$ cat config.mk
export PLATFORM = asap7
export DESIGN_NAME = rec_play_ctrl
export DESIGN_NICKNAME = d
export VERILOG_FILES = /design/src/rtl/rec_play_ctrl.sv
export SDC_FILE = /design/constraint.sdc
export NUM_CORES = 1
export LEC_CHECK = 0
export ABC_AREA = 1
export CORE_ASPECT_RATIO = 1.25
export CORE_MARGIN = 0.5
export CORE_UTILIZATION = 37
export CORNER = TC
export DETAILED_ROUTE_END_ITERATION = 10
export DONT_BUFFER_PORTS = 1
export PLACE_DENSITY = 0.52
export SLEW_MARGIN = 0
export SYNTH_ARGS = -nofsm -noshare
export SYNTH_HDL_FRONTEND = slang
export SYNTH_SLANG_ARGS = --single-unit
$ cat constraint.sdc
# times in ps, capacitances in fF
create_clock -name clk -period 1020 [get_ports clk]
set_clock_uncertainty 5 [all_clocks]
set_input_delay 102 -clock clk [delete_from_list [all_inputs] [get_ports clk]]
set_output_delay 102 -clock clk [all_outputs]
set_load 2 [all_outputs]
$ cat src/rtl/rec_play_ctrl.sv
// Record/playback sequencer: paces sample-memory writes (RECORD) and DAC
// update strobes (PLAY) from a clock divider and remembers the last recording length.
module rec_play_ctrl #(
  parameter int ADDR_W     = 16,
  parameter int SAMPLE_DIV = 2500
) (
  input  logic              clk,
  input  logic              rst,
  input  logic              rec_pulse,
  input  logic              play_pulse,
  input  logic              stop_pulse,
  output logic [ADDR_W-1:0] mem_addr,
  output logic              mem_we,
  output logic              play_en,
  output logic [1:0]        state,
  output logic [ADDR_W:0]   rec_len,
  output logic              done
);

  localparam int DIV_W = (SAMPLE_DIV > 2) ? $clog2(SAMPLE_DIV) : 1;
  localparam logic [DIV_W-1:0]  DIV_MAX  = DIV_W'(SAMPLE_DIV - 1);
  localparam logic [ADDR_W:0]   LEN_FULL = {1'b1, {ADDR_W{1'b0}}};

  typedef enum logic [1:0] {
    S_IDLE   = 2'd0,
    S_RECORD = 2'd1,
    S_PLAY   = 2'd2
  } state_e;

  state_e             state_q, state_d;
  logic [DIV_W-1:0]   div_q, div_d;
  logic [ADDR_W-1:0]  addr_q, addr_d;
  logic               we_q, we_d;
  logic               pe_q, pe_d;
  logic [ADDR_W:0]    len_q, len_d;
  logic               done_q, done_d;
  logic               tick;

  assign tick = (div_q == DIV_MAX);

  always_comb begin
    state_d = state_q;
    div_d   = div_q;
    addr_d  = addr_q;
    we_d    = 1'b0;
    pe_d    = 1'b0;
    len_d   = len_q;
    done_d  = 1'b0;

    case (state_q)
      S_IDLE: begin
        div_d  = '0;
        addr_d = '0;
        if (stop_pulse) begin
          state_d = S_IDLE;
        end else if (rec_pulse) begin
          state_d = S_RECORD;
        end else if (play_pulse && (len_q != '0)) begin
          state_d = S_PLAY;
        end
      end

      S_RECORD: begin
        div_d = tick ? '0 : div_q + DIV_W'(1);
        if (stop_pulse) begin
          // A strobe high in this cycle has already been written, so it counts.
          state_d = S_IDLE;
          len_d   = {1'b0, addr_q} + (ADDR_W+1)'(we_q);
          addr_d  = '0;
          div_d   = '0;
          done_d  = 1'b1;
        end else if (we_q && (addr_q == '1)) begin
          state_d = S_IDLE;
          len_d   = LEN_FULL;
          addr_d  = '0;
          div_d   = '0;
          done_d  = 1'b1;
        end else begin
          if (we_q) begin
            addr_d = addr_q + ADDR_W'(1);
          end
          we_d = tick;
        end
      end

      S_PLAY: begin
        div_d = tick ? '0 : div_q + DIV_W'(1);
        if (stop_pulse || (pe_q && ({1'b0, addr_q} == len_q - (ADDR_W+1)'(1)))) begin
          state_d = S_IDLE;
          addr_d  = '0;
          div_d   = '0;
          done_d  = 1'b1;
        end else begin
          if (pe_q) begin
            addr_d = addr_q + ADDR_W'(1);
          end
          pe_d = tick;
        end
      end

      default: begin
        state_d = S_IDLE;
        div_d   = '0;
        addr_d  = '0;
      end
    endcase
  end

  always_ff @(posedge clk or posedge rst) begin
    if (rst) begin
      state_q <= S_IDLE;
      div_q   <= '0;
      addr_q  <= '0;
      we_q    <= 1'b0;
      pe_q    <= 1'b0;
      len_q   <= '0;
      done_q  <= 1'b0;
    end else begin
      state_q <= state_d;
      div_q   <= div_d;
      addr_q  <= addr_d;
      we_q    <= we_d;
      pe_q    <= pe_d;
      len_q   <= len_d;
      done_q  <= done_d;
    end
  end

  assign mem_addr = addr_q;
  assign mem_we   = we_q;
  assign play_en  = pe_q;
  assign state    = state_q;
  assign rec_len  = len_q;
  assign done     = done_q;

endmodule

==> results.yml, run 1 <==
cells_and_area:
  post_route_cells_drive_above_1_share_pct: 18.0
  layout-area-overhead-vs-synth_pct: 7.08
  num_antenna_cells: 0
  final_util_pct: 40.3
  nets_final: 527
synthesis:
  post-synth-top-area-fraction_pct: 30.5
  ys.warnings.count: 1
  synth_register_bits: 50
  synthCells: 483
  postSynthAreaPerCell_sq_um: 0.129
  mappedNetlistArea_sq_um: 62.2
  synth.distinct_cells: 34
  synthDominantAreaCellType: "DFFASRHQNx1_ASAP7_75t_R"
  synth_sequential_area_ratio_pct: 30.5
  ys_top_cells_by_area: "DFFASRHQNx1_ASAP7_75t_R (30%), NAND2x1_ASAP7_75t_R (11%), XOR2x2_ASAP7_75t_R (7.0%)"
clocking:
  tritoncts: "built"
  post-cts-setup-buffer-count: 0
  cts_max_level: 2
  clock_latency_ps: 59
  path_clk_slew_ps: 29
  cts_hold_buf: 0
  ctsResizeCount: 0
  clockRootBuffer: "BUFx4_ASAP7_75t_R"
  number_of_buffers_on_the_longest_clock_path: 2
  clock-sinks: 50
  cts_buffers: 5
die:
  placement_rows: 53
  top_level_ports: 43
  coreArea_sq_um: 165
  area_enclosed_by_the_die_boundary_sq_um: 195
  die_width_um: 12.6
  initial_utilization_pct: 37.6
  dieHeight_um: 15.5
routing:
  vias: 4064
  drcViolationCount: 0
  vias_per_cell: 6.46
  route.antenna.remaining_nets: 0
  drt-wirelength-per-cell_um: 1.99
  detailedRoute.firstPassIterationCount: 2
  finalWirelength_mm: 1.25
  first_iter_violations: 61
sta:
  finalSetupViolCount: 0
  relative_slew_margins_pct: 27.4
  slew_violations: 0
  maxClockFrequency_mhz: 1850
  max_slew.worst_pin.slew_ps: 232
  final.setup.tns_ps: 0
  part_of_the_cycle_the_worst_path_needs_pct: 52.9
  grt_setup_unrepaired: "no"
  setup_slack_ps: 481
  timing.final.crit_period_ps: 539
  final_number_of_hold_violating_endpoints: 0
worst_setup_path:
  timing.reg2reg.worst_path_depth: 11
  timing.setup.critical_path_class: "flip-flop to flip-flop"
  critPathArrivalTime_ps: 587
  setup.worst_path.end_class: "flip-flop"
  setup.worst_path.start_class: "flip-flop"
  regToRegStartpoint: "mem_addr[0]"
  reg2reg_slack_ps: 481
  crit-reg2reg-capture: "div_q[11]"
  crit_fanout: 20
  critical_path_required_ps: 1067
worst_hold_path:
  hold_path_depth: 2
  hold_path_class: "primary input to flip-flop"
  worst_hold_startpoint: "stop_pulse"
  worst_hold_path.endpoint: "state[0]"
status:
  outcome: "finished, final reports clean"
pwr:
  p_leak_nw: 49.1
  ir_drop_mv: 0.529
  power.density_nw_per_um2: 1450
place:
  place_hpwl_mm: 1.00
  globalplace.congestion: 0.566
  placement.io_buffers: 0
  detailedPlace.worstSlack_ps: 485
grt:
  first_global_vias: 3828
  grt-ovfl-total: 0
  grt_max_degree: 51
  grt_first_pass_wirelength_mm: 1.99
  gr-usage-all-layers_pct: 8.03
run:
  maxCapViolations: 0
## worst max path at each step
stage / from / to / slack, ps / cells after the start
after floorplan: rec_len[1] / mem_addr[9] / 601 / 13
after global placement: mem_addr[0] / div_q[11] / 495 / 11
after detailed placement: mem_addr[0] / div_q[11] / 485 / 11
after CTS: mem_addr[0] / div_q[11] / 478 / 11
after global routing: mem_addr[0] / div_q[11] / 461 / 11
final: mem_addr[0] / div_q[11] / 481 / 11
## flip-flops by register name (all words and copies together), names as in the netlist
register and flops:
mem_we 1, play_en 1, done 1, rec_len 17, mem_addr 16, div_q 12, state 2
## cells in the mapped netlist
master                   count
OR5x2_ASAP7_75t_R            1
NOR3x1_ASAP7_75t_R          10
INVx2_ASAP7_75t_R            8
BUFx4f_ASAP7_75t_R           1
BUFx6f_ASAP7_75t_R           4
TIEHIx1_ASAP7_75t_R          1
XOR2x2_ASAP7_75t_R          27
XNOR2x2_ASAP7_75t_R          5
XOR2x1_ASAP7_75t_R           2
OAI22x1_ASAP7_75t_R          3
OR4x1_ASAP7_75t_R            5
OA21x2_ASAP7_75t_R           4
NOR2x1_ASAP7_75t_R          46
NAND2x1_ASAP7_75t_R         75
OAI21x1_ASAP7_75t_R         33
NOR2x2_ASAP7_75t_R          16
AND2x2_ASAP7_75t_R          13
BUFx3_ASAP7_75t_R            3
AO21x2_ASAP7_75t_R           1
INVx1_ASAP7_75t_R           67
BUFx2_ASAP7_75t_R            8
NAND3x1_ASAP7_75t_R         10
NAND3x2_ASAP7_75t_R          1
DFFASRHQNx1_ASAP7_75t_R     50
AND4x1_ASAP7_75t_R           2
AO21x1_ASAP7_75t_R          14
AO22x1_ASAP7_75t_R           4
OR3x1_ASAP7_75t_R           11
BUFx12f_ASAP7_75t_R          1
AO32x1_ASAP7_75t_R          11
AND4x2_ASAP7_75t_R           1
AOI21x1_ASAP7_75t_R         28
AND3x1_ASAP7_75t_R           9
NAND2x2_ASAP7_75t_R          8
## final cells by class
class	count	area, sq um
tie cells	50	2.19
multi-input cells	340	38.0
flip-flops and latches	50	19.0
fillers	894	98.8
clock buffers	7	0.860
clock inverters	1	0.102
inverters	75	3.41
well taps	106	3.09
## cells by family (layout without fill, tap and decap cells)
logic type	after synthesis	count (layout)	synth area share, %
buffers and inverters	92	83	8.37
and+or+nand+nor	208	208	34.5
other	1	50	0.0703
AOI/OAI and AO/OA	98	98	17.8
xor gates and xnor gates	34	34	8.81
DFF	50	50	30.5
## worst max-delay path, stage by stage, from the launching register on
cell and delay (ps):
DFFASRHQNx1_ASAP7_75t_R 93, NOR2x2_ASAP7_75t_R 24, NAND2x1_ASAP7_75t_R 17, NOR2x1_ASAP7_75t_R 22
NAND2x1_ASAP7_75t_R 27, NOR2x2_ASAP7_75t_R 32, AND3x1_ASAP7_75t_R 38, AND2x2_ASAP7_75t_R 27
NOR2x1_ASAP7_75t_R 14, NAND2x1_ASAP7_75t_R 101, AO21x2_ASAP7_75t_R 99, NOR2x1_ASAP7_75t_R 25
## through the flow
| step | area [sq um] | hold WS [ps] | std cells | total power [mW] |
|---|---|---|---|---|
| final | 66.6 | 45.2 | 629 | 0.0964 |
| after global routing | 66.6 | 41.8 | 629 | 0.101 |
| after CTS | 66.6 | 42.7 | 629 | 0.0981 |
| after detailed placement | 65.7 | 62.1 | 621 | 0.0622 |
| after global placement | 65.7 | 62.4 | 621 | 0.0621 |
| after floorplan | 64.4 | 58.6 | 532 | 0.0615 |
## routing by layer
metal  routed length, um  GRT usage, %  up-vias
M3                   689          18.2      161
M5                    35          1.76        0
M6                     0             0        0
M7                     0             0        -
M2                   464          17.0     2303
M4                    62          1.66       35
M1                     -             -     1565
## report_power, final
group / switching (mW) / internal [mW] / leakage (nW)
clock network: 0.0193 / 0.0161 / 1.20
logic: 0.0194 / 0.00811 / 40.9
registers: 0.000888 / 0.0324 / 7.04
total: 0.0396 / 0.0567 / 49.1
## layout by cell type, fill, tap and decap left out, drive strengths merged, types with 7 or more instances in the layout
cell       instances
NOR2              62
NAND2             83
TIEHI             50
OR3               11
OAI21             33
DFFASRHQN         50
INV               76
NOR3              10
AND2              13
AO32              11
BUF                7
XOR2              29
AND3               9
NAND3             11
AOI21             28
AO21              15
Note: power is estimated with default switching activity, not from simulation.
==> inputs of run 2 (changes only) <==
==> constraint.sdc (replaced) <==
# times in ps, capacitances in fF
create_clock -name clk -period 535 [get_ports clk]
set_clock_uncertainty 5 [all_clocks]
set_input_delay 53.5 -clock clk [delete_from_list [all_inputs] [get_ports clk]]
set_output_delay 53.5 -clock clk [all_outputs]
set_load 2 [all_outputs]
==> results.yml, run 2 (synthesized netlist as in run 1, its figures left out) <==
sta:
  relative_slew_margins_pct: 27.8
  finalSetupViolCount: 0
  slew_violations: 0
  timing.final.crit_period_ps: 461
  part_of_the_cycle_the_worst_path_needs_pct: 86.1
  final_number_of_hold_violating_endpoints: 0
  max_slew.worst_pin.slew_ps: 231
  maxClockFrequency_mhz: 2170
  grt_setup_unrepaired: "no"
  final.setup.tns_ps: 0
  finalHoldWorstSlack_ps: 4.16
pwr:
  internal_power_mw: 0.0998
  share_clk_of_total_power_pct: 32.7
  ir_drop_mv: 0.896
  p_leak_nw: 50.1
  share_comb_of_total_power_pct: 30.9
  p_sw_mw: 0.0747
  netSwitchingFraction_pct: 42.8
  power.density_nw_per_um2: 2600
  power.share.sequential_pct: 36.4
cells_and_area:
  post_route_cells_drive_above_1_share_pct: 19.2
  layout_commonest_cell: "NAND2x1_ASAP7_75t_R"
  layout-area-overhead-vs-synth_pct: 7.80
  final-seq-area_sq_um: 19.0
  layout.filler_cells: 864
  layout_common_cells: "NAND2x1_ASAP7_75t_R (75), INVx1_ASAP7_75t_R (66), DFFASRHQNx1_ASAP7_75t_R (50), TIEHIx1_ASAP7_75t_R (50), NOR2x1_ASAP7_75t_R (46)"
  num_antenna_cells: 0
  nets_final: 535
  flip_flop_count_of_the_largest_register_all_copies_and_words_added: 17
  multiInputGateArea_sq_um: 38.0
routing:
  route.antenna.remaining_nets: 0
  detailedRoute.firstPassIterationCount: 4
  wl_m3_um: 687
  wirelength_m2_um: 483
  drt-wirelength-per-cell_um: 1.97
  vias_per_cell: 6.39
  vias: 4069
  m4RoutedLength_um: 58
  finalWirelength_mm: 1.26
  drcViolationCount: 0
  first_iter_violations: 36
worst_setup_path:
  worstPathCellList: "NAND2x2 > NOR2x2 > NAND2x2 > NOR2x2 > NAND2x1 > NOR2x1 > NAND2x1 > AOI21x1 > INVx1 > NOR2x1 > AOI21x1 > NAND2x2 > BUFx3 > AOI21x1 > NAND2x1 > NAND2x2"
  path_buf_inv: 2
  cp_slowest_cell: "DFFASRHQNx1_ASAP7_75t_R"
  timing.critical_path.slowest_cell_delay_ps: 82
  crit-reg2reg-capture: "mem_addr[0]"
  timing.reg2reg.worst_path_depth: 16
  setup.worst_path.start_class: "flip-flop"
  regToRegStartpoint: "rec_len[1]"
  path_delay_family: "simple AND/OR/NAND/NOR gates"
  timing.critical_path.depth: 16
  reg2reg_slack_ps: 74
  critPathMostFrequentCell: "NAND2x2_ASAP7_75t_R"
  critPathArrivalTime_ps: 497
  crit_fanout: 17
  setup.worst_path.end: "mem_addr[0]"
  setup.worst_path.end_class: "flip-flop"
  timing.setup.critical_path_class: "flip-flop to flip-flop"
  critical_path_required_ps: 572
  setup.worst_path.start: "rec_len[1]"
place:
  globalplace.congestion: 0.554
  place_hpwl_mm: 1.02
  placement.io_buffers: 0
grt:
  grt-ovfl-total: 0
  gr-usage-all-layers_pct: 8.11
  grt_max_degree: 51
  grt_first_pass_wirelength_mm: 2.02
  first_global_vias: 3831
clocking:
  path_clk_slew_ps: 29
  clock_latency_ps: 59
  tritoncts: "built"
  ctsResizeCount: 0
  post-cts-setup-buffer-count: 0
  cts_max_level: 2
  clock-sinks: 50
  cts_buffers: 5
  number_of_buffers_on_the_longest_clock_path: 2
  clockRootBuffer: "BUFx4_ASAP7_75t_R"
die:
  area_enclosed_by_the_die_boundary_sq_um: 195
  coreArea_sq_um: 165
  initial_utilization_pct: 37.6
  top_level_ports: 43
  dieHeight_um: 15.5
  die_width_um: 12.6
  placement_rows: 53
status:
  outcome: "finished, final reports clean"
worst_hold_path:
  hold_path_depth: 3
  hold_path_class: "primary input to flip-flop"
run:
  maxCapViolations: 0
[run 2: cell types whose count changed in the layout (fill, tap and decap cells not counted), sizes merged]
| cell | delta |
|---|---|
| BUF | +8 |
[run 2: repair_timing]
item | CTS | global route
hold endpoints to repair | 2 | 0
hold buffers | 1 | 0
endpoints found under the setup margin | 0 | 0
[run 2: layout make-up]
type | count | area share, %
clock buffers | 7 | 0.978
clock inverters | 1 | 0.109
inverters | 75 | 5.09
multi-input cells | 340 | 56.7
flip-flops and latches | 50 | 28.3
well taps | 106 | 4.61
tie cells | 50 | 3.26
repair buffers | 8 | 1.02
[run 2: power by group through the flow]
stage               clock [mW]  combinational [mW]  sequential [mW]
floorplan                    0              0.0521           0.0651
global placement             0              0.0541           0.0657
detailed placement           0              0.0542           0.0657
CTS                     0.0589              0.0545           0.0636
global route            0.0614              0.0571           0.0636
finish                  0.0570              0.0539           0.0636
[run 2: how the worst min path moves through the flow]
stage	from	end	slack [ps]
floorplan	rec_len[15]	rec_len[15]	59
global placement	stop_pulse	state[0]	62
detailed placement	rec_len[15]	rec_len[15]	62
CTS	rec_pulse	state[0]	2
global route	rec_pulse	state[0]	5
finish	rec_pulse	state[0]	4
[run 2: metrics by stage]
stage	instances	instance area [sq um]	power [mW]	utilization, %	setup slack, ps
floorplan	532	64.4	0.117	-	116
global placement	628	66.3	0.120	40.1	85.8
detailed placement	628	66.3	0.120	40.1	80.0
CTS	637	67.1	0.177	40.6	76.8
global route	637	67.1	0.182	40.6	53.6
finish	637	67.1	0.175	40.6	74.3
[run 2: routing by layer]
metal	part of all wire, %	up-vias	global-route usage [%]
M1	-	1582	-
M2	38	2307	17.7
M3	55	145	18.2
M4	4.6	35	1.58
M5	2.1	0	1.64
M6	0	0	0
M7	0	-	0
[run 2: worst reg2reg max path, stage by stage (launching register included)]
cell and delay, ps:
DFFASRHQNx1_ASAP7_75t_R 82, NAND2x2_ASAP7_75t_R 43, NOR2x2_ASAP7_75t_R 35, NAND2x2_ASAP7_75t_R 28, NOR2x2_ASAP7_75t_R 21, NAND2x1_ASAP7_75t_R 21
NOR2x1_ASAP7_75t_R 20, NAND2x1_ASAP7_75t_R 15, AOI21x1_ASAP7_75t_R 15, INVx1_ASAP7_75t_R 13, NOR2x1_ASAP7_75t_R 14, AOI21x1_ASAP7_75t_R 21
NAND2x2_ASAP7_75t_R 13, BUFx3_ASAP7_75t_R 39, AOI21x1_ASAP7_75t_R 29, NAND2x1_ASAP7_75t_R 16, NAND2x2_ASAP7_75t_R 13
==> inputs of run 3 (changes only) <==
--- a/config.mk
+++ b/config.mk
@@ -6,7 +6,7 @@
 export NUM_CORES = 1
 export LEC_CHECK = 0
 export ABC_AREA = 1
-export CORE_ASPECT_RATIO = 1.25
+export CORE_ASPECT_RATIO = 0.9
 export CORE_MARGIN = 0.5
 export CORE_UTILIZATION = 37
 export CORNER = TC
==> results.yml, run 3 (synthesized netlist as in run 1, its figures left out) <==
status:
  outcome: "finished, final reports clean"
clocking:
  cts_hold_buf: 1
  cts_max_level: 2
  clock_latency_ps: 61
  post-cts-setup-buffer-count: 0
  ctsResizeCount: 0
  tritoncts: "built"
  cts_buffers: 5
  number_of_buffers_on_the_longest_clock_path: 2
  clock-sinks: 50
  path_clk_slew_ps: 30
  clockRootBuffer: "BUFx4_ASAP7_75t_R"
place:
  placement.io_buffers: 0
  numPlacedInstances: 612
  place_hpwl_mm: 1.05
  globalplace.congestion: 0.558
routing:
  route.antenna.remaining_nets: 0
  vias: 4126
  first_iter_violations: 78
  vias_per_cell: 6.64
  drt-wirelength-per-cell_um: 2.10
  drcViolationCount: 0
  finalWirelength_mm: 1.31
  detailedRoute.firstPassIterationCount: 3
cells_and_area:
  flip_flop_count_of_the_largest_register_all_copies_and_words_added: 17
  multiInputGateArea_sq_um: 38.0
  layout_commonest_cell: "NAND2x1_ASAP7_75t_R"
  num_antenna_cells: 0
  final-seq-area_sq_um: 19.0
  final_cell_count_no_fill: 621
  layout_common_cells: "NAND2x1_ASAP7_75t_R (75), INVx1_ASAP7_75t_R (66), DFFASRHQNx1_ASAP7_75t_R (50), TIEHIx1_ASAP7_75t_R (50), NOR2x1_ASAP7_75t_R (46)"
  nets_final: 535
  layout.filler_cells: 853
  layout-area-overhead-vs-synth_pct: 7.31
  post_route_cells_drive_above_1_share_pct: 19.2
die:
  placement_rows: 45
  top_level_ports: 43
  initial_utilization_pct: 37.6
  area_enclosed_by_the_die_boundary_sq_um: 195
  dieHeight_um: 13.3
  coreArea_sq_um: 165
  die_width_um: 14.7
pwr:
  ir_drop_mv: 1.17
  p_leak_nw: 50.4
  power.density_nw_per_um2: 2750
worst_setup_path:
  crit_fanout: 12
  critPathArrivalTime_ps: 492
  critical_path_required_ps: 572
  timing.setup.critical_path_class: "flip-flop to flip-flop"
  path_delay_family: "simple AND/OR/NAND/NOR gates"
  regToRegStartpoint: "rec_len[1]"
  setup.worst_path.start_class: "flip-flop"
  worstPathCellList: "NAND2x2 > NOR2x2 > NAND2x2 > NOR2x2 > NAND2x1 > NOR2x1 > NAND2x1 > AOI21x1 > INVx1 > NOR2x1 > AOI21x1 > NAND2x2 > AO21x2 > NOR2x1"
  setup.worst_path.start: "rec_len[1]"
  timing.critical_path.slowest_cell_delay_ps: 80
  path_buf_inv: 1
  setup.worst_path.end_class: "flip-flop"
  cp_slowest_cell: "DFFASRHQNx1_ASAP7_75t_R"
worst_hold_path:
  hold_path_class: "primary input to flip-flop"
  worst_hold_startpoint: "rec_pulse"
sta:
  relative_slew_margins_pct: 28.2
  final_number_of_hold_violating_endpoints: 0
  finalSetupViolCount: 0
  max_slew.worst_pin.slew_ps: 230
  timing.final.crit_period_ps: 455
  maxClockFrequency_mhz: 2200
  grt_setup_unrepaired: "no"
  slew_violations: 0
  final.setup.tns_ps: 0
  part_of_the_cycle_the_worst_path_needs_pct: 85.1
grt:
  grt_max_degree: 51
  grt_first_pass_wirelength_mm: 2.04
  gr-usage-all-layers_pct: 8.48
  grt-ovfl-total: 0
  first_global_vias: 3747
run:
  maxCapViolations: 0
==> run 3: cell count changes in the layout (fill, tap and decap cells not counted) <==
cell,change
BUFx10_ASAP7_75t_R,+1
BUFx2_ASAP7_75t_R,-1
INVx3_ASAP7_75t_R,-1
INVx5_ASAP7_75t_R,+1
==> run 3: power by group <==
group	internal (mW)	switching (mW)
Combinational	0.0164	0.0372
Clock	0.0279	0.0382
Sequential	0.0619	0.00167
Total	0.106	0.0771
==> run 3: metal layers <==
layer | vias up | GRT usage [%] | wire, um
M1 | 1581 | - | -
M2 | 2331 | 22.2 | 597
M3 | 179 | 15.2 | 581
M4 | 35 | 2.30 | 87
M5 | 0 | 1.99 | 41
M6 | 0 | 0 | 0
M7 | - | 0 | 0
==> run 3: worst paths after layout <==
kind | endpoint | slack (ps) | cells past startpoint
worst min register to register | rec_len[15] | 61 | 1
worst max-delay path | div_q[0] | 80 | 14
min in group asynchronous | mem_addr[7] | 19 | 1
worst min-delay path | state[0] | 4 | 3
worst max register to register | div_q[0] | 80 | 14
max in group asynchronous | rec_len[10] | 462 | 1
==> run 3: cell type report <==
cell class                      count  area share (%)
Inverter                           75            5.11
Tap cell                           90            3.93
Clock buffer                        7            1.18
Multi-Input combinational cell    340            56.9
Timing Repair Buffer                8            1.03
Tie cell                           50            3.28
Sequential cell                    50            28.4
Clock inverter                      1           0.153
==> run 3: tightest hold or removal path, delay by kind of cell <==
kind                   cells  cell delay, ps
buffers and inverters      1               8
AND/OR/NAND/NOR            2              27
==> run 3: per-stage QoR <==
stage                     setup slack, ps  area, sq um  power (mW)  hold slack [ps]  utilization (%)
after floorplan                       116         64.4       0.117             58.6                -
after global placement               91.8         65.8       0.119             62.2             39.8
after detailed placement             85.4         65.8       0.119             62.1             39.8
after CTS                            84.5         66.8       0.185             2.25             40.4
after global routing                 60.9         66.8       0.191            0.319             40.4
final                                79.8         66.8       0.183             3.60             40.4
